The PDK used here is ASAP7 with modified .lib files: the timing, capacitance and power values were changed, while the .lef, .gds and wire RC files are unchanged. All results below are for the modified .lib, and differ from what the original PDK gives.

$ cat src/rtl/serial_add_pkg.sv
// Shared types and helpers for the bit-serial adder controller.
package serial_add_pkg;

  localparam int unsigned ST_W = 2;

  localparam logic [ST_W-1:0] ENC_IDLE = 2'd0;
  localparam logic [ST_W-1:0] ENC_RUN  = 2'd1;
  localparam logic [ST_W-1:0] ENC_DONE = 2'd2;

  typedef enum logic [ST_W-1:0] {
    IDLE = ENC_IDLE,
    RUN  = ENC_RUN,
    DONE = ENC_DONE
  } state_t;

  // Bit counter width able to hold 0..w
  function automatic int unsigned cnt_width(input int unsigned w);
    return $clog2(w + 1);
  endfunction

endpackage

$ cat src/rtl/serial_add_ctrl_if.sv
// Operand/result handshake bundle for serial_add_ctrl.
// Carries the overflow flag when SERIAL_ADD_OVF_EN is defined.
interface serial_add_ctrl_if #(
  parameter int unsigned WIDTH = 8
);

  logic             in_valid;
  logic             in_ready;
  logic [WIDTH-1:0] a;
  logic [WIDTH-1:0] b;
  logic             carry_in;
  logic             out_valid;
  logic             out_ready;
  logic [WIDTH-1:0] sum;
  logic             carry_out;
  logic             busy;
`ifdef SERIAL_ADD_OVF_EN
  logic             overflow;
`endif

  modport master (
    output in_valid, a, b, carry_in, out_ready,
    input  in_ready, out_valid, sum, carry_out, busy
`ifdef SERIAL_ADD_OVF_EN
    , input overflow
`endif
  );

  modport slave (
    input  in_valid, a, b, carry_in, out_ready,
    output in_ready, out_valid, sum, carry_out, busy
`ifdef SERIAL_ADD_OVF_EN
    , output overflow
`endif
  );

endinterface

$ cat src/rtl/serial_fa_cell.sv
// Combinational 1-bit full adder shared across all bit positions.
module serial_fa_cell (
  input  logic a,
  input  logic b,
  input  logic cin,
  output logic s,
  output logic cout
);

  assign s    = a ^ b ^ cin;
  assign cout = (a & b) | (cin & (a ^ b));

endmodule

$ cat src/rtl/serial_add_ctrl.sv
// Bit-serial WIDTH-bit adder: one full-adder cell reused LSB first, one bit per cycle.
// Optional SERIAL_ADD_OVF_EN adds a registered two's-complement overflow flag.
module serial_add_ctrl
  import serial_add_pkg::*;
#(
  parameter int unsigned WIDTH = 8,
  parameter int unsigned CNT_W = cnt_width(WIDTH)
) (
  input logic               clk,
  input logic               rst_n,
  serial_add_ctrl_if.slave  bus
);

  localparam logic [CNT_W-1:0] LAST_BIT = CNT_W'(WIDTH - 1);

  state_t           state;
  logic [CNT_W-1:0] cnt;
  logic [WIDTH-1:0] a_sh;
  logic [WIDTH-1:0] b_sh;
  logic [WIDTH-1:0] sum_sh;
  logic             c_reg;
  logic             in_ready_q;
  logic             out_valid_q;
  logic             busy_q;
  logic             s_c;
  logic             cout_c;
`ifdef SERIAL_ADD_OVF_EN
  logic             ovf_q;
`endif

  serial_fa_cell u_cell (
    .a    (a_sh[0]),
    .b    (b_sh[0]),
    .cin  (c_reg),
    .s    (s_c),
    .cout (cout_c)
  );

  // Sequencer: load on accept, shift one bit per RUN cycle, hold result in DONE
  always_ff @(posedge clk) begin
    if (!rst_n) begin
      state       <= IDLE;
      cnt         <= '0;
      a_sh        <= '0;
      b_sh        <= '0;
      sum_sh      <= '0;
      c_reg       <= 1'b0;
      in_ready_q  <= 1'b1;
      out_valid_q <= 1'b0;
      busy_q      <= 1'b0;
`ifdef SERIAL_ADD_OVF_EN
      ovf_q       <= 1'b0;
`endif
    end else begin
      case (state)
        IDLE: begin
          if (bus.in_valid) begin
            a_sh       <= bus.a;
            b_sh       <= bus.b;
            c_reg      <= bus.carry_in;
            sum_sh     <= '0;
            cnt        <= '0;
            state      <= RUN;
            in_ready_q <= 1'b0;
            busy_q     <= 1'b1;
`ifdef SERIAL_ADD_OVF_EN
            ovf_q      <= 1'b0;
`endif
          end
        end
        RUN: begin
          a_sh   <= a_sh >> 1;
          b_sh   <= b_sh >> 1;
          sum_sh <= WIDTH'({s_c, sum_sh} >> 1);
          c_reg  <= cout_c;
          cnt    <= cnt + CNT_W'(1);
          if (cnt == LAST_BIT) begin
            state       <= DONE;
            out_valid_q <= 1'b1;
`ifdef SERIAL_ADD_OVF_EN
            // Carry into the MSB differs from carry out of it
            ovf_q       <= c_reg ^ cout_c;
`endif
          end
        end
        DONE: begin
          if (bus.out_ready) begin
            state       <= IDLE;
            out_valid_q <= 1'b0;
            busy_q      <= 1'b0;
            in_ready_q  <= 1'b1;
          end
        end
        default: begin
          state       <= IDLE;
          in_ready_q  <= 1'b1;
          out_valid_q <= 1'b0;
          busy_q      <= 1'b0;
        end
      endcase
    end
  end

  assign bus.in_ready  = in_ready_q;
  assign bus.out_valid = out_valid_q;
  assign bus.busy      = busy_q;
  assign bus.sum       = sum_sh;
  assign bus.carry_out = c_reg;
`ifdef SERIAL_ADD_OVF_EN
  assign bus.overflow  = ovf_q;
`endif

endmodule
$ cat src/flat_wrapper.sv
// flat-port wrapper written by rule: the top's interface ports become plain ports
module serial_add_ctrl_flat import serial_add_pkg::*;
#(
  parameter int unsigned WIDTH = 8,
  parameter int unsigned CNT_W = cnt_width(WIDTH)
)
  (clk, rst_n, bus_in_valid, bus_a, bus_b, bus_carry_in, bus_out_ready, bus_in_ready, bus_out_valid, bus_sum, bus_carry_out, bus_busy);
  serial_add_ctrl_if #(.WIDTH(WIDTH)) bus_i ();
  input logic clk;
  input logic rst_n;
  input wire logic [$bits(bus_i.in_valid)-1:0] bus_in_valid;
  input wire logic [$bits(bus_i.a)-1:0] bus_a;
  input wire logic [$bits(bus_i.b)-1:0] bus_b;
  input wire logic [$bits(bus_i.carry_in)-1:0] bus_carry_in;
  input wire logic [$bits(bus_i.out_ready)-1:0] bus_out_ready;
  output wire logic [$bits(bus_i.in_ready)-1:0] bus_in_ready;
  output wire logic [$bits(bus_i.out_valid)-1:0] bus_out_valid;
  output wire logic [$bits(bus_i.sum)-1:0] bus_sum;
  output wire logic [$bits(bus_i.carry_out)-1:0] bus_carry_out;
  output wire logic [$bits(bus_i.busy)-1:0] bus_busy;
  assign bus_i.in_valid = bus_in_valid;
  assign bus_i.a = bus_a;
  assign bus_i.b = bus_b;
  assign bus_i.carry_in = bus_carry_in;
  assign bus_i.out_ready = bus_out_ready;
  assign bus_in_ready = bus_i.in_ready;
  assign bus_out_valid = bus_i.out_valid;
  assign bus_sum = bus_i.sum;
  assign bus_carry_out = bus_i.carry_out;
  assign bus_busy = bus_i.busy;
  serial_add_ctrl #(.WIDTH(WIDTH), .CNT_W(CNT_W)) u_core (.clk(clk), .rst_n(rst_n), .bus(bus_i));
endmodule
$ cat config.mk
export PLATFORM = asap7
export DESIGN_NAME = serial_add_ctrl_flat
export DESIGN_NICKNAME = d
export VERILOG_FILES = /design/src/rtl/serial_add_pkg.sv /design/src/rtl/serial_add_ctrl_if.sv /design/src/rtl/serial_fa_cell.sv /design/src/rtl/serial_add_ctrl.sv /design/src/flat_wrapper.sv
export SDC_FILE = /design/constraint.sdc
export NUM_CORES = 1
export LEC_CHECK = 0
export BUFFER_PORTS_ARGS = -buffer_cell BUFx2_ASAP7_75t_R
export CAP_MARGIN = 5
export CORE_MARGIN = 2
export CORE_UTILIZATION = 45
export CORNER = TC
export CTS_BUF_LIST = BUFx8_ASAP7_75t_R
export DETAILED_ROUTE_END_ITERATION = 10
export PLACE_DENSITY_LB_ADDON = 0.12
export SYNTH_ARGS = -nofsm -noshare
export SYNTH_HDL_FRONTEND = slang
export SYNTH_HIERARCHICAL = 1
export SYNTH_MINIMUM_KEEP_SIZE = 0
export SYNTH_SLANG_ARGS = --single-unit
export TC_NLDM_LIB_FILES = /design/modified/asap7sc7p5t_AO_RVT_TT_nldm_211120.lib /design/modified/asap7sc7p5t_INVBUF_RVT_TT_nldm_220122.lib /design/modified/asap7sc7p5t_OA_RVT_TT_nldm_211120.lib /design/modified/asap7sc7p5t_SIMPLE_RVT_TT_nldm_211120.lib /design/modified/asap7sc7p5t_SEQ_RVT_TT_nldm_220123.lib
$ cat constraint.sdc
# times in ps, capacitances in fF
create_clock -name clk -period 610 [get_ports clk]
set_clock_uncertainty 10 [all_clocks]
set_input_delay 0 -clock clk [delete_from_list [all_inputs] [get_ports clk]]
set_output_delay 0 -clock clk [all_outputs]
set_load 2 [all_outputs]
$ cat asap7_excerpts/config.mk
# Some lines of asap7/config.mk
# The design's config.mk overrides what is set with ?=.
export DONT_USE_CELLS          = *x1p*_ASAP7* *xp*_ASAP7*
export DONT_USE_CELLS          += SDF* ICG*
export PLACE_DENSITY ?= 0.60
export MIN_ROUTING_LAYER       ?= M2
export MIN_CLK_ROUTING_LAYER   ?= M4
export MAX_ROUTING_LAYER       ?= M7
$ cat asap7_excerpts/tech.lef
# Some lines of asap7/lef/asap7_tech_1x_201209.lef
LAYER M1
  TYPE ROUTING ;
  DIRECTION VERTICAL ;
  PITCH 0.036 ;
  WIDTH 0.018 ;
END M1
LAYER M2
  TYPE ROUTING ;
  DIRECTION HORIZONTAL ;
  WIDTH 0.018 ;
  PITCH 0.045 0.036 ;
END M2
LAYER M3
  TYPE ROUTING ;
  DIRECTION VERTICAL ;
  PITCH 0.036 ;
  WIDTH 0.018 ;
END M3
LAYER M4
  TYPE ROUTING ;
  DIRECTION HORIZONTAL ;
  PITCH 0.048 ;
  WIDTH 0.024 ;
END M4
LAYER M5
  TYPE ROUTING ;
  DIRECTION VERTICAL ;
  PITCH 0.048 ;
  WIDTH 0.024 ;
END M5
LAYER M6
  TYPE ROUTING ;
  DIRECTION HORIZONTAL ;
  PITCH 0.064 ;
  WIDTH 0.032 ;
END M6
LAYER M7
  TYPE ROUTING ;
  DIRECTION VERTICAL ;
  PITCH 0.064 ;
  WIDTH 0.032 ;
  TYPE ROUTING ;
  DIRECTION VERTICAL ;
END M7
# Some lines of asap7/lef/asap7sc7p5t_28_R_1x_220121a.lef
SITE asap7sc7p5t
  CLASS CORE ;
  SIZE 0.054 BY 0.270 ;
END asap7sc7p5t
$ cat asap7_excerpts/setRC.tcl
# Some lines of asap7/setRC.tcl
# Resistance in kohm and capacitance in fF, per um of wire. Final timing uses extracted values instead.
set_layer_rc -layer M2 -resistance 4.62311E-02 -capacitance 1.84542E-01
set_layer_rc -layer M3 -resistance 3.63251E-02 -capacitance 1.53955E-01
set_layer_rc -layer M4 -resistance 2.03083E-02 -capacitance 1.89434E-01
set_layer_rc -layer M5 -resistance 1.93005E-02 -capacitance 1.71593E-01
set_layer_rc -layer M6 -resistance 1.18619E-02 -capacitance 1.76146E-01
set_layer_rc -layer M7 -resistance 1.25311E-02 -capacitance 1.47030E-01
set_wire_rc -signal -resistance 3.23151E-02 -capacitance 1.73323E-01
set_wire_rc -clock -resistance 5.13971E-02 -capacitance 1.44549E-01
$ cat asap7_excerpts/modified/cells.lib
/* modified .lib: these are not the original PDK's values */
/* Excerpt of the modified library that the flow read. Cells: for some kinds of gate, the type with
   the most total area after synthesis of the first run. Some cells of the worst setup path after
   layout of the first run are included. Delay tables are given for some arcs of that path, cut to
   the rows and columns near its slews and loads. Further tables are examples, with their first few
   index points only. Units and nominal conditions, the same in each file, are given once. Other
   cells, attributes and tables are omitted. */
/* /design/modified/asap7sc7p5t_AO_RVT_TT_nldm_211120.lib (modified) */
library (asap7sc7p5t_AO_RVT_TT_nldm_211120) {
  delay_model : table_lookup;
  capacitive_load_unit (1,ff);
  leakage_power_unit : "1pW";
  time_unit : "1ps";
  voltage_unit : "1V";
  nom_voltage : 0.7;
  lu_table_template (delay_template_7x7_x1) {
    variable_1 : input_net_transition;
    variable_2 : total_output_net_capacitance;
  }
  cell (AO21x1_ASAP7_75t_R) {
    area : 0.08748;
    leakage_power () {
      value : 90.9998;
    }
    pin (Y) {
      direction : output;
      function : "(A1 * A2) + (B)";
      timing () {
        related_pin : "A1";
        timing_sense : positive_unate;
        timing_type : combinational;
        cell_rise (delay_template_7x7_x1) {
          index_1 ("5, 10, 20");
          index_2 ("0.72, 1.44");
          values ( \
            "19.8576, 23.7552", \
            "21.1771, 25.0728", \
            "23.6008, 27.5006" \
          );
        }
      }
    }
    pin (A1) {
      direction : input;
      capacitance : 0.533784;
    }
    pin (A2) {
      direction : input;
      capacitance : 0.547219;
    }
    pin (B) {
      direction : input;
      capacitance : 0.547908;
    }
  }
}
/* /design/modified/asap7sc7p5t_INVBUF_RVT_TT_nldm_220122.lib (modified) */
library (asap7sc7p5t_INVBUF_RVT_TT_nldm_211120) {
  lu_table_template (delay_template_7x7_x1) {
    variable_1 : input_net_transition;
    variable_2 : total_output_net_capacitance;
  }
  cell (BUFx12f_ASAP7_75t_R) {
    area : 0.26244;
    leakage_power () {
      value : 515.683;
    }
    pin (Y) {
      direction : output;
      function : "A";
      timing () {
        related_pin : "A";
        timing_sense : positive_unate;
        timing_type : combinational;
        cell_rise (delay_template_7x7_x1) {
          index_1 ("5, 10, 20");
          index_2 ("5.76, 11.52");
          values ( \
            "20.6532, 24.1743", \
            "23.067, 26.5839", \
            "27.4638, 30.9639" \
          );
        }
      }
    }
    pin (A) {
      direction : input;
      capacitance : 2.41317;
    }
  }
  cell (INVx1_ASAP7_75t_R) {
    area : 0.04374;
    leakage_power () {
      value : 25.0678;
    }
    pin (Y) {
      direction : output;
      function : "!A";
      timing () {
        related_pin : "A";
        timing_sense : negative_unate;
        timing_type : combinational;
        cell_rise (delay_template_7x7_x1) {
          index_1 ("5, 10");
          index_2 ("0.72, 1.44");
          values ( \
            "8.01229, 11.4158", \
            "10.0913, 13.4744" \
          );
        }
      }
    }
    pin (A) {
      direction : input;
      capacitance : 0.737714;
    }
  }
}
/* /design/modified/asap7sc7p5t_OA_RVT_TT_nldm_211120.lib (modified) */
library (asap7sc7p5t_OA_RVT_TT_nldm_211120) {
  lu_table_template (delay_template_7x7_x1) {
    variable_1 : input_net_transition;
    variable_2 : total_output_net_capacitance;
  }
  power_lut_template (power_template_7x7_x1) {
    variable_1 : input_transition_time;
    variable_2 : total_output_net_capacitance;
  }
  cell (OA21x2_ASAP7_75t_R) {
    area : 0.10206;
    leakage_power () {
      value : 104.915;
    }
    pin (Y) {
      direction : output;
      function : "(A1 * B) + (A2 * B)";
      timing () {
        related_pin : "A1";
        timing_sense : positive_unate;
        timing_type : combinational;
        cell_fall (delay_template_7x7_x1) {
          index_1 ("40, 80, 160");
          index_2 ("1.44, 2.88");
          values ( \
            "44.1672, 48.9578", \
            "53.5671, 58.663", \
            "67.3122, 72.7538" \
          );
        }
      }
      internal_power () {
        related_pin : "B";
        when : "(!A1 * A2)";
        rise_power (power_template_7x7_x1) {
          index_1 ("5, 10, 20");
          index_2 ("1.44, 2.88, 5.76");
          values ( \
            "0.123575, 0.129547, 0.135606", \
            "0.120941, 0.126732, 0.132946", \
            "0.117963, 0.120645, 0.127393" \
          );
        }
      }
    }
    pin (A1) {
      direction : input;
      capacitance : 0.654527;
    }
    pin (A2) {
      direction : input;
      capacitance : 0.690171;
    }
    pin (B) {
      direction : input;
      capacitance : 0.675732;
    }
  }
}
/* /design/modified/asap7sc7p5t_SIMPLE_RVT_TT_nldm_211120.lib (modified) */
library (asap7sc7p5t_SIMPLE_RVT_TT_nldm_211120) {
  lu_table_template (delay_template_7x7_x1) {
    variable_1 : input_net_transition;
    variable_2 : total_output_net_capacitance;
  }
  power_lut_template (power_template_7x7_x1) {
    variable_1 : input_transition_time;
    variable_2 : total_output_net_capacitance;
  }
  cell (AND2x2_ASAP7_75t_R) {
    area : 0.08748;
    leakage_power () {
      value : 133.31;
    }
    pin (Y) {
      direction : output;
      function : "(A * B)";
      timing () {
        related_pin : "A";
        timing_sense : positive_unate;
        timing_type : combinational;
        cell_rise (delay_template_7x7_x1) {
          index_1 ("5, 10, 20");
          index_2 ("1.44, 2.88");
          values ( \
            "36.8886, 43.6908", \
            "39.188, 45.9698", \
            "43.5705, 50.3406" \
          );
        }
      }
      internal_power () {
        related_pin : "B";
        rise_power (power_template_7x7_x1) {
          index_1 ("5, 10");
          index_2 ("1.44, 2.88");
          values ( \
            "0.145331, 0.15191", \
            "0.142523, 0.149031" \
          );
        }
      }
    }
    pin (A) {
      direction : input;
      capacitance : 0.502659;
    }
    pin (B) {
      direction : input;
      capacitance : 0.547375;
    }
  }
  cell (FAx1_ASAP7_75t_R) {
    area : 0.20412;
    leakage_power () {
      value : 157.02;
    }
    pin (CON) {
      direction : output;
      function : "(!A * !B) + (!A * !CI) + (!B * !CI)";
      timing () {
        related_pin : "A";
        timing_sense : negative_unate;
        timing_type : combinational;
        cell_rise (delay_template_7x7_x1) {
          index_1 ("5, 10, 20");
          index_2 ("0.72, 1.44");
          values ( \
            "24.8695, 32.1649", \
            "26.9411, 34.306", \
            "30.6478, 38.0036" \
          );
        }
      }
    }
    pin (SN) {
      direction : output;
      function : "(A * B * !CI) + (A * !B * CI) + (!A * B * CI) + (!A * !B * !CI)";
    }
    pin (A) {
      direction : input;
      capacitance : 1.66253;
    }
    pin (B) {
      direction : input;
      capacitance : 1.81701;
    }
    pin (CI) {
      direction : input;
      capacitance : 1.35996;
    }
  }
  cell (NAND2x1_ASAP7_75t_R) {
    area : 0.08748;
    leakage_power () {
      value : 85.7614;
    }
    pin (Y) {
      direction : output;
      function : "(!A) + (!B)";
    }
    pin (A) {
      direction : input;
      capacitance : 1.01989;
    }
    pin (B) {
      direction : input;
      capacitance : 1.02004;
    }
  }
  cell (NAND2x2_ASAP7_75t_R) {
    area : 0.1458;
    pin (Y) {
      direction : output;
      function : "(!A) + (!B)";
      timing () {
        related_pin : "B";
        timing_sense : negative_unate;
        timing_type : combinational;
        cell_rise (delay_template_7x7_x1) {
          index_1 ("80, 160, 320");
          index_2 ("11.52, 23.04, 46.08");
          values ( \
            "87.3644, 124.607, 195.25", \
            "120.783, 169.34, 243.33", \
            "166.976, 233.552, 331.375" \
          );
        }
      }
    }
    pin (A) {
      direction : input;
      capacitance : 1.97971;
    }
    pin (B) {
      direction : input;
      capacitance : 2.10071;
    }
  }
  cell (NOR2x1_ASAP7_75t_R) {
    area : 0.08748;
    leakage_power () {
      value : 59.9058;
    }
    pin (Y) {
      direction : output;
      function : "(!A * !B)";
      timing () {
        related_pin : "A";
        timing_sense : negative_unate;
        timing_type : combinational;
        cell_fall (delay_template_7x7_x1) {
          index_1 ("80, 160, 320");
          index_2 ("1.44, 2.88");
          values ( \
            "60.8756, 78.2427", \
            "82.4864, 106.117", \
            "112.548, 144.166" \
          );
        }
      }
    }
    pin (A) {
      direction : input;
      capacitance : 1.21165;
    }
    pin (B) {
      direction : input;
      capacitance : 1.23079;
    }
  }
  cell (OR2x2_ASAP7_75t_R) {
    area : 0.08748;
    leakage_power () {
      value : 96.119;
    }
    pin (Y) {
      direction : output;
      function : "(A) + (B)";
      timing () {
        related_pin : "A";
        timing_sense : positive_unate;
        timing_type : combinational;
        cell_rise (delay_template_7x7_x1) {
          index_1 ("5, 10");
          index_2 ("1.44, 2.88, 5.76");
          values ( \
            "25.7923, 30.4954, 38.9085", \
            "28.2516, 32.9769, 41.3939" \
          );
        }
      }
    }
    pin (A) {
      direction : input;
      capacitance : 0.552322;
    }
    pin (B) {
      direction : input;
      capacitance : 0.567633;
    }
  }
}
/* /design/modified/asap7sc7p5t_SEQ_RVT_TT_nldm_220123.lib (modified) */
library (asap7sc7p5t_SEQ_RVT_TT_nldm_220123) {
  lu_table_template (delay_template_7x7) {
    variable_1 : input_net_transition;
    variable_2 : total_output_net_capacitance;
  }
  power_lut_template (passive_power_template_7x1) {
    variable_1 : input_transition_time;
  }
  cell (DFFHQNx1_ASAP7_75t_R) {
    area : 0.2916;
    leakage_power () {
      value : 211.358;
    }
    pin (QN) {
      direction : output;
      function : "IQN";
      timing () {
        related_pin : "CLK";
        timing_sense : non_unate;
        timing_type : rising_edge;
        cell_fall (delay_template_7x7) {
          index_1 ("20, 40");
          index_2 ("2.88, 5.76, 11.52");
          values ( \
            "124.711, 148.949, 189.185", \
            "135.685, 159.927, 200.193" \
          );
        }
      }
    }
    pin (CLK) {
      direction : input;
      capacitance : 0.569683;
      internal_power () {
        when : "(!D * !QN)";
        fall_power (passive_power_template_7x1) {
          index_1 ("5, 10, 20");
          values ( \
            "0.401686, 0.399284, 0.395154" \
          );
        }
      }
    }
    pin (D) {
      direction : input;
      capacitance : 0.670586;
    }
    ff (IQN,IQNN) {
      clocked_on : "CLK";
      next_state : "!D";
    }
  }
}
(results with the modified .lib)
Word level (Yosys, flattened, before mapping)
Index checks and enable logic that the tools add are counted.
- input bits: 21
- flip-flop bits (word level): 34
- word-level logic and storage cells: 51
- output and inout bits: 12
- multiplexer cells: 22
- $add $sub $neg: 1
- equal/unequal tests: 6
- bitwise logic cells: 7
- reduce and logical (&&, ||, !) cells: 6
- operators by type and width (kind ; number):
    8-bit case mux with 2 select lines ; 3
    8-bit two-way mux ; 3
    1-bit case mux with 3 select lines ; 3
    3-bit AND reduction ; 3
    4-bit case mux with 2 select lines ; 1
    1-bit two-way mux ; 6
    2-bit two-way mux ; 3
    2-bit case mux with 3 select lines ; 1
    4-bit by 1-bit adder with 4-bit output, second input constant ; 1
    4-bit by 3-bit == test with 1-bit output, second input constant ; 1
    4-bit two-way mux ; 1
    2-bit inequality test, second input constant ; 2
    1-bit AND ; 2
    2-bit by 1-bit == test with 1-bit output, second input constant ; 1
    2-bit == test, second input constant ; 1
    2-bit zero test ; 1
    2-bit by 1-bit inequality test with 1-bit output, second input constant ; 1
    1-bit inverter ; 2
    1-bit case mux with 2 select lines ; 1
    2-bit AND reduction ; 1
    2-bit nonzero test ; 1
    1-bit XOR ; 2
    1-bit OR ; 1

Longest topological paths before layout
Gate-level depths: netlist of the first run.
- depth after elaboration: 4
- mapped depth: 7
- gate-level depth less buffers: 6

Cells and area by module
Netlist of the first run, hierarchy kept.
- modules (own cells, without submodules) (module ; seq. area each (um^2) ; cells an instance ; area an instance (um^2) ; instances):
    serial_add_ctrl ; 9.914 ; 179 ; 24.188 ; 1
    serial_fa_cell ; 0.000 ; 3 ; 0.321 ; 1

Least setup slack after synthesis of the first run
OpenSTA, ideal clock, no wires.
- kind: register -> register
- start point: reg u_core.state[0]
- end point: reg u_core.a_sh[7]
- cell stages (with the launch flop): 8
- path slack: 228.0 ps
- data arrival time: 332.0 ps
- data required time: 559.9 ps
- library setup time: 40.1 ps
- path buffers: 3
- clock period less this slack: 382.0 ps
- cells stage by stage: DFFHQNx1 BUFx12f INVx8 OA21x2 BUFx6f BUFx12f NOR2x1 OA21x2
- cells in the longest elaborated chain, start to end: 3
- elaborated cells on any way between the ends: 6
- those cells by class: eq/ne: 2; mux: 1; reduce/logical: 3
- RTL lines (what ; line ; RTL):
    start, declared ; serial_add_ctrl.sv:16 ; state_t state;
    start signal, assigned ; serial_add_ctrl.sv:42 ; state <= IDLE;
    start signal, assigned ; serial_add_ctrl.sv:63 ; state <= RUN;
    start signal, assigned ; serial_add_ctrl.sv:78 ; state <= DONE;
    2-bit by 1-bit == test with 1-bit output / 2-bit zero test (equally long branches) ; serial_add_ctrl.sv:55 ; case (state)
    2-bit nonzero test (no line) / 2-bit inequality test (equally long branches) ; - ;
    2-bit AND reduction (no line) ; - ;
    end signal, assigned ; serial_add_ctrl.sv:58 ; a_sh <= bus.a;
    end signal, assigned ; serial_add_ctrl.sv:72 ; a_sh <= a_sh >> 1;
    end, declared ; serial_add_ctrl.sv:18 ; logic [WIDTH-1:0] a_sh;
Parallel ways exist; a longest one is shown, timed or not.
A chain may end at the register's enable or synchronous reset.

Worst setup path after layout of the first run
- start point: reg u_core.state[1]
- end point: reg u_core.out_valid_q, in the netlist u_core/bus.out_valid
- cells in the longest elaborated chain, start to end: 3
- elaborated cells on any way between the ends: 8
- those cells by class: eq/ne: 4; mux: 1; bitwise: 1; reduce/logical: 2
- RTL lines (what ; line ; RTL):
    2-bit by 1-bit == test with 1-bit output, or another cell as far along ; serial_add_ctrl.sv:55 ;
    2-bit by 1-bit inequality test with 1-bit output (no line), or another cell as far along ; - ;
    3-bit AND reduction (no line) ; - ;
    end signal, assigned ; serial_add_ctrl.sv:49 ; out_valid_q <= 1'b0;
    end signal, assigned ; serial_add_ctrl.sv:79 ; out_valid_q <= 1'b1;
    end signal, assigned ; serial_add_ctrl.sv:89 ; out_valid_q <= 1'b0;
    end, declared ; serial_add_ctrl.sv:23 ; logic out_valid_q;
Parallel ways exist; a longest one is shown, timed or not.

Cells and area after synthesis of the first run, for the excerpt's cell types
- instances and area (cell ; number ; area (um^2)):
    DFFHQNx1 ; 34 ; 9.914
    OA21x2 ; 18 ; 1.837
    AND2x2 ; 17 ; 1.487
    INVx1 ; 22 ; 0.962
    NAND2x1 ; 11 ; 0.962
    AO21x1 ; 6 ; 0.525
    BUFx12f ; 2 ; 0.525
    NAND2x2 ; 3 ; 0.437
    NOR2x1 ; 4 ; 0.350
    FAx1 ; 1 ; 0.204
    OR2x2 ; 1 ; 0.087
    types not in the excerpt (16) ; 63 ; 7.217
    total ; 182 ; 24.509

Worst setup path after layout of the first run, arc by arc
Extracted parasitics: loads include the wires, and delays are computed at the effective capacitance, not at the whole load.
- kind: register -> register
- clock arrival at the launching flip-flop: 66.1 ps
- arcs (cell ; timing arc ; edges ; wire delay to the input (ps) ; input slew (ps) ; fanout ; load (fF) ; cell delay (ps)):
    DFFHQNx1 ; CLK to QN ; rise to fall ; 0.0 ; 20.5 ; 5 ; 5.77 ; 149.0
    NAND2x2 ; B to Y ; fall to rise ; 0.6 ; 106.2 ; 29 ; 27.17 ; 148.7
    NOR2x1 ; A to Y ; rise to fall ; 1.8 ; 222.3 ; 3 ; 2.40 ; 112.0
    OA21x2 ; A1 to Y ; fall to fall ; 0.3 ; 122.7 ; 1 ; 0.82 ; 58.6
- data arrival time: 537.2 ps
- data required time: 659.2 ps
- path slack: 122.0 ps

(results with the modified .lib)
==> metrics.txt, run 1 <==
status completed; Critical Path Stages 3; wire per inst 1.552 um; first-iteration detailed-routing DRC count 28; cells after synthesis 182; post-cts sizing count 0; Final Max Slew Viols 0; worst skew pair latency 66 ps; vias per cell 5.916; CTS tree done; layout cell share with drive strength beyond 1 51.28%; drt drc 0; Slew HR 30.10%; global-route wire length before repair 738 um; final WL 444 um; RSZ-0062 raised after global routing no; Clock Path Buffers 2; vias in the first global route 1678; final antenna-violating net count 0; Seq/Total Area, Yosys 40.45%; pwr dens 4922 mW/mm2; post-layout minimum cycle time 488.0 ps; Hold Crit Class in2reg; Initial Utilization 47.89%; type of origin of the critical path register; Hold Crit Depth 3; ant diodes 0; Total Routing Usage GR 4.443%; Max Cap Viol 0; Port Buffer Count 32; CP endpoint kind register; Root Driver BUFx8; Final #Nets 255; die area 129.5 um2; Final Hold Vio Count 0; vias after detailed routing 1692; slowest CP cell DFFHQNx1; CTS HTree Levels 2; Arr. time, crit path 537 ps; #FFs+latches synth 34; YS warnings 34; Final Cycle Share 80.00%; Num CTS Buffers 5; I/O Pins 33; CP cell instances NAND2x2 > NOR2x1 > OA21x2; Top delay family on crit path simple AND/OR/NAND/NOR gates; syn_area_per_cell 0.1347 um2; Netlist cell types 27; fmax 2.049 GHz; Synthesized Nets 204; class of the most critical setup path reg2reg; P_leak 0.01895 uW; Worst-Margin Slew 223.7 ps; Peak supply drop 1.212 mV; WHS 6.604 ps; Die Wd 11.38 um; global route total overflow 0; largest net degree at the start of global routing 31; core region area 51.18 um2; WP data required 659 ps; worst-path fanout max 29; dpl hpwl 320.5 um; Setup TNS 0 ps; Final setup viols 0; worst reg-to-reg path cell count 3; Die Y 11.38 um; GPL Wtd Cong 0.5216; worst path bufs/invs 0; Setup Buffers After CTS 0; post-synth design cell area 24.51 um2; Clock transition at path regs 21 ps; CP peak stage delay 149 ps; Overall Power 147.6 uW; Area Overhead vs Synth 22.37%; clock sink count 34; iteration count of the initial detailed-routing pass 2; row cnt 26
per-layer routing:
layer	up-vias	GRT usage, %	wire [um]
M1	708	-	-
M6	0	0	0
M4	23	2.505	40
M7	-	0	0
M2	896	8.660	173
M3	65	8.814	207
M5	0	1.695	23
stage by stage:
step,cells,utilization (%),area (um2),setup WS [ps]
detailed placement,255,52.59,26.91,128.2
finish,286,58.60,29.99,122.0
global route,286,58.60,29.99,105.1
floorplan,182,-,24.51,228.0
global placement,255,52.59,26.91,136.2
CTS,286,58.60,29.99,119.2
cell usage after synthesis:
master | n | area share [%]
OA211x2 | 10 | 4.8
NAND2x1 | 11 | 3.9
BUFx8 | 1 | 0.71
NAND3x1 | 1 | 0.65
OA31x2 | 1 | 0.89
FAx1 | 1 | 0.83
AND2x2 | 17 | 6.1
AO22x1 | 4 | 2.1
BUFx12f | 2 | 2.1
AO21x1 | 6 | 2.1
OR2x2 | 1 | 0.36
AO32x1 | 2 | 0.95
AND3x1 | 8 | 2.9
BUFx6f | 2 | 1.2
BUFx2 | 5 | 1.5
INVx8 | 1 | 0.59
INVx2 | 2 | 0.48
NOR2x1 | 4 | 1.4
OR3x1 | 1 | 0.36
OAI21x1 | 13 | 6.2
AND4x2 | 2 | 0.95
OA21x2 | 18 | 7.5
NAND2x2 | 3 | 1.8
OAI22x1 | 7 | 4.2
BUFx3 | 3 | 1.1
INVx1 | 22 | 3.9
DFFHQNx1 | 34 | 40
kinds of logic (layout without fill, tap and decap cells):
family,count (synthesis),after routing,share of synthesized area (%)
AOI/OAI and AO/OA,61,61,28.73
and+or+nand+nor,48,48,18.38
buffers and inverters,38,90,11.60
DFF,34,34,40.45
adders and majority gates,1,1,0.8328
tightest hold or removal path, delay by kind of cell:
family	cells	cell delay [ps]
AND/OR/NAND/NOR	1	46
buffers and inverters	1	32
AO/OA/AOI/OAI	1	33
flip-flops by register name, summed over array words and instances (netlist names):
name,flops
u_core/bus.carry_out,1
u_core/a_sh,8
u_core/cnt,4
u_core/state,2
u_core/bus.in_ready,1
u_core/b_sh,8
u_core/bus.sum,8
u_core/bus.out_valid,1
u_core/bus.busy,1
final cells by class:
type / instances / area (um2)
inverters: 25 / 1.225
repair buffers: 57 / 4.184
fillers: 282 / 21.18
clock buffers: 8 / 1.400
well taps: 52 / 1.516
flip-flops and latches: 34 / 9.914
multi-input cells: 110 / 11.75
worst paths after layout:
check / from / to / slack, ps
hold reg to reg: u_core/bus.sum[7] / u_core/bus.sum[7] / 96
setup reg to reg: u_core/state[1] / u_core/bus.out_valid / 122
setup / recovery: u_core/state[1] / u_core/bus.out_valid / 122
hold / removal: bus_in_valid / u_core/b_sh[7] / 7
power breakdown:
| group | internal [uW] | leakage (uW) | switching (uW) |
|---|---|---|---|
| Sequential | 49.1 | 0.00700 | 3.17 |
| Clock | 43.6 | 0.00120 | 25.6 |
| Combinational | 11.8 | 0.0107 | 14.3 |
| Total | 105 | 0.0189 | 43.1 |
what timing repair did:
item	4_1_cts	5_1_grt
setup endpoints to repair	0	0
hold endpoints to repair	19	0
hold buffers	23	0
cell usage in the layout (no fill, tap or decap):
master / synthesis / routed
BUFx3: 3 / 2
OR2x2: 1 / 1
NAND2x1: 11 / 11
OA31x2: 1 / 1
OA21x2: 18 / 18
NAND2x2: 3 / 3
AO22x1: 4 / 4
OAI21x1: 13 / 13
AND3x1: 8 / 8
AND2x2: 17 / 17
AO32x1: 2 / 2
INVx2: 2 / 2
INVx1: 22 / 22
AND4x2: 2 / 2
FAx1: 1 / 1
INVx8: 1 / 1
NAND3x1: 1 / 1
BUFx8: 1 / 8
OA211x2: 10 / 10
DFFHQNx1: 34 / 34
AO21x1: 6 / 6
OAI22x1: 7 / 7
OR3x1: 1 / 1
BUFx2: 5 / 55
NOR2x1: 4 / 4
No activity file was read; power rests on OpenSTA's default activity.
==> run 2: changes to the inputs <==
Settings changed: ABC_AREA set to 1.
Clock period 610 ps to 400 ps, I/O delays scaled along.
(results with the modified .lib)
==> run 2 against run 1 <==
Flip-flop and latch count unchanged. Count of clock-buffer cells in the layout unchanged. Synthesized area rose by 4.0%. Worst hold slack worse by 6.5 ps. Non-clock buffer count up 17. Sequential share of layout area fell by 2.8 points. Highest routed layer unchanged.
==> metrics.txt, run 2 <==
global route total overflow 0; post-cts sizing count 0; most frequent cells in the layout BUFx2 (64), DFFHQNx1 (34), INVx1 (29), NAND2x1 (28), AOI21x1 (27); ys async rst share 0%; origin of the critical flop-to-flop path u_core/state[1]; Total Routing Usage GR 4.553%; Non-Filler Instances 324; Overall Power 250.6 uW; Final Hold Vio Count 0; Slew HR 64.36%; syn_area_per_cell 0.1268 um2; Seq/Total Area, Yosys 38.90%; CTS tree done; P_leak 0.01998 uW; die area 132.8 um2; WP data required 433 ps; Synthesized Nets 223; ant diodes 0; Arr. time, crit path 421 ps; final WL 471 um; drt drc 0; GPL Wtd Cong 0.5545; vias after detailed routing 1816; commonest non-fill, non-tap cell in the layout BUFx2; Final Max Slew Viols 0; Root Driver BUFx8; Hold Crit Depth 5; Final setup viols 0; Worst-Margin Slew 114.1 ps; Peak supply drop 1.867 mV; largest net degree at the start of global routing 27; worst-path fanout max 8; RR Endpoint u_core/a_sh[7]; Setup TNS 0 ps; Synth area leaders DFFHQNx1 (39%), AOI21x1 (12%), NAND2x1 (9.6%); setup ws final 12.42 ps; post-synth top area share 38.90%; post-layout minimum cycle time 387.6 ps; Max Cap Viol 0; type of origin of the critical path register; cell with the most instances after synthesis DFFHQNx1; ys flop type DFFHQNx1; Clock Path Buffers 2; Synth area leader DFFHQNx1; Initial Utilization 46.91%; worst skew pair latency 66 ps; worst reg-to-reg path cell count 8; Final #Nets 291; row cnt 27; CP endpoint kind register; core region area 54.33 um2; Netlist cell types 22; post-synth design cell area 25.49 um2; RSZ-0062 raised after global routing no; Die Wd 11.53 um; Die Y 11.53 um; cells after synthesis 201; CTS HTree Levels 2; post-layout util 60.31%; #FFs+latches synth 34; Final Cycle Share 96.90%; Area Overhead vs Synth 28.55%; Synth top cells by count DFFHQNx1 (34), INVx1 (29), NAND2x1 (28), AOI21x1 (27), AO21x1 (21); wire per inst 1.454 um; iteration count of the initial detailed-routing pass 2; Port Buffer Count 32; vias in the first global route 1906; final antenna-violating net count 0; pre-CTS WS 26.90 ps; Worst Hold Path EP u_core/a_sh[0]; fill count 308; first-iteration detailed-routing DRC count 25; layout cell share with drive strength beyond 1 40.37%; fmax 2.580 GHz; YS warnings 34; Hold Crit Class in2reg; Clock transition at path regs 20 ps; I/O Pins 33; status completed; placed insts 284; class of the most critical setup path reg2reg; Num CTS Buffers 5; global-route wire length before repair 813 um; dpl hpwl 374 um; vias per cell 5.605; clock sink count 34; pwr dens 7650 mW/mm2; reg2reg setup slack 12 ps; hold path start bus_a[0]
[run 2: changes by cell type in the layout (fill, tap and decap cells not counted), sizes merged, moves of 4 or more]
cell / before / now
AO22: 4 / 0
AND2: 17 / 1
OA211: 10 / 0
AND3: 8 / 0
OAI21: 13 / 4
AO21: 6 / 21
NAND2: 14 / 29
INV: 25 / 34
BUF: 65 / 82
AOI21: 0 / 27
[run 2: cells by family (layout without fill, tap and decap cells)]
| group | after synthesis | after routing | share of synthesized area (%) |
|---|---|---|---|
| AOI/OAI and AO/OA | 82 | 82 | 35.87 |
| adders and majority gates | 1 | 1 | 0.8009 |
| buffers and inverters | 47 | 116 | 11.21 |
| DFF | 34 | 34 | 38.90 |
| and+or+nand+nor | 37 | 37 | 13.22 |
[run 2: final cells by class]
cell class	instances	area, um2	area share (%)
timing repair buffer	74	5.599	17.09
tap	54	1.575	4.806
clock buffer	8	1.400	4.272
inverter	34	1.560	4.762
multi-input combinational	120	12.71	38.81
sequential	34	9.914	30.26
[run 2: worst max-delay path by stage]
stage / depth (start not counted) / start / end
floorplan: 7 / u_core/state[1] / u_core/a_sh[0]
global placement: 6 / u_core/state[1] / u_core/b_sh[0]
detailed placement: 6 / u_core/state[1] / u_core/b_sh[5]
CTS: 8 / u_core/state[1] / u_core/b_sh[7]
global route: 8 / u_core/state[1] / u_core/b_sh[7]
finish: 8 / u_core/state[1] / u_core/a_sh[7]
[run 2: critical path, stage by stage (launching register included)]
cell and delay [ps]:
DFFHQNx1 125, BUFx3 55, NAND2x1 22, INVx1 21, NAND2x1 25, INVx1 36, NAND2x1 22, BUFx2 34
AOI21x1 14
[run 2: what timing repair did]
action                                 in CTS  in global routing
endpoints found under the hold margin      29                  0
setup buffers                               0                  0
hold buffers                               32                  0
[run 2: power by group]
part	switching [uW]	internal, uW
sequential	4.89	78.3
combinational	39.2	23.5
clock	38.2	66.5
total	82.3	168
[run 2: per-layer routing]
layer | routed length (um) | vias to the layer above | GRT usage, %
M3 | 229 | 63 | 9.482
M5 | 24 | 0 | 1.708
M1 | - | 786 | -
M7 | 0 | - | 0
M2 | 190 | 943 | 8.977
M6 | 0 | 0 | 0
M4 | 27 | 24 | 1.900
[run 2: per-stage QoR]
stage,cell area [um2],hold slack (ps)
finish,32.76,0.09121
global route,32.76,0.4816
CTS,32.76,0.2399
detailed placement,29.03,29.24
global placement,29.03,29.89
floorplan,25.49,0.8857
==> run 3: changes to the inputs <==
Settings changed: HOLD_SLACK_MARGIN set to 10.0.
(results with the modified .lib)
==> run 3 against run 2 <==
Setup slack barely moved. Worst hold slack improved by 13 ps. Flip-flop and latch count stayed put. Via count is 2.8% higher. Maximum frequency about the same. First-iteration DRC count up 4.0%. Cell count up 3.1%. Core utilization increased by 1.3 points. Critical path type unchanged. Critical endpoint unchanged.
==> metrics.txt, run 3 (synthesized netlist as in run 2, its figures left out) <==
Final #Nets 301; reg2reg setup slack 12 ps; vias per cell 5.590; Clock transition at path regs 21 ps; iteration count of the initial detailed-routing pass 2; Final Max Slew Viols 0; fmax 2.580 GHz; M3 WL 238 um; RR Endpoint u_core/a_sh[7]; DR WL M4 27 um; row cnt 27; clock sink count 34; origin of the critical flop-to-flop path u_core/state[1]; CTS tree done; Root Driver BUFx8; drt drc 0; post-cts sizing count 0; post-layout minimum cycle time 387.6 ps; vias after detailed routing 1867; Hold Crit Class in2reg; RSZ-0062 raised after global routing no; register area 9.914 um2; Peak supply drop 1.880 mV; ant diodes 0; fill count 312; Initial Utilization 46.91%; hold path start bus_out_ready; pwr dens 7536 mW/mm2; global-route wire length before repair 824 um; setup ws final 12.42 ps; I/O Pins 33; Die Y 11.53 um; global route total overflow 0; Area Overhead vs Synth 31.41%; Design Area, Final 33.49 um2; dpl hpwl 374 um; status completed; die area 132.8 um2; P_leak 0.02042 uW; pre-CTS WS 26.90 ps; final WL 479 um; vias in the first global route 1945; final antenna-violating net count 0; Total Routing Usage GR 4.610%; Die Wd 11.53 um; Worst Hold Path EP u_core/bus.out_valid; Clock Path Buffers 2; Slew HR 64.09%; Num CTS Buffers 5; class of the most critical setup path reg2reg; Final Hold Vio Count 0; worst skew pair latency 66 ps; Final setup viols 0; worst-path fanout max 8; WP data required 433 ps; crit path launch u_core/state[1]; M2 WL 189 um; Hold Crit Depth 6; Setup TNS 0 ps; Max Cap Viol 0; core region area 54.33 um2; worst reg-to-reg path cell count 8; wire per inst 1.434 um; Port Buffer Count 32; CP endpoint kind register; Setup Buffers After CTS 0; Arr. time, crit path 421 ps; Final Cycle Share 96.90%; CTS HTree Levels 2; area of the multi-input gates 12.71 um2; most frequent cells in the layout BUFx2 (74), DFFHQNx1 (34), INVx1 (29), NAND2x1 (28), AOI21x1 (27); commonest non-fill, non-tap cell in the layout BUFx2; highest routed metal layer M5; WHS 12.69 ps; GPL Wtd Cong 0.5545; largest net degree at the start of global routing 27; type of origin of the critical path register; Worst-Margin Slew 114.9 ps; first-iteration detailed-routing DRC count 26; layout cell share with drive strength beyond 1 42.50%; DP Area 29.03 um2
==> run 3: worst max-delay path: stages, from the launching register on <==
cell	delay [ps]
DFFHQNx1	125
BUFx3	55
NAND2x1	22
INVx1	21
NAND2x1	25
INVx1	36
NAND2x1	22
BUFx2	34
AOI21x1	14
==> run 3: worst max-delay path by stage <==
stage | slack [ps] | end
4_1_cts | 14 | u_core/b_sh[7]
2_1_floorplan | 45 | u_core/a_sh[0]
5_1_grt | 0.6 | u_core/b_sh[7]
6_report | 12 | u_core/a_sh[7]
3_5_place_dp | 27 | u_core/b_sh[5]
3_3_place_gp | 32 | u_core/b_sh[0]
==> run 3: cell type report <==
| cell class | instances | area share [%] |
|---|---|---|
| multi-input cells | 120 | 37.96 |
| flip-flops and latches | 34 | 29.60 |
| repair buffers | 84 | 18.89 |
| well taps | 54 | 4.702 |
| inverters | 34 | 4.658 |
| clock buffers | 8 | 4.179 |
==> run 3: power breakdown <==
group | leakage (uW) | internal [uW] | switching (uW) | total (uW)
logic | 0.0122 | 24.8 | 39.7 | 64.5
clock network | 0.00120 | 66.5 | 38.1 | 105
registers | 0.00700 | 78.3 | 4.91 | 83.2
total | 0.0204 | 170 | 82.8 | 252
==> run 3: layer usage <==
layer,vias to the layer above,GRT usage (%)
M1,806,-
M2,976,9.001
M3,61,9.731
M4,24,1.870
M5,0,1.708
M6,0,0
M7,-,0
==> run 3: what timing repair did <==
action,in CTS,in global routing
hold buffers,42,0
endpoints found under the setup margin,0,0
endpoints found under the hold margin,30,0
==> run 3: metrics by stage <==
stage,instances,utilization [%],power (uW)
2_1_floorplan,201,-,134.5
3_3_place_gp,284,53.44,142.9
3_5_place_dp,284,53.44,143.8
4_1_cts,334,61.65,254.0
5_1_grt,334,61.65,261.5
6_report,334,61.65,252.4
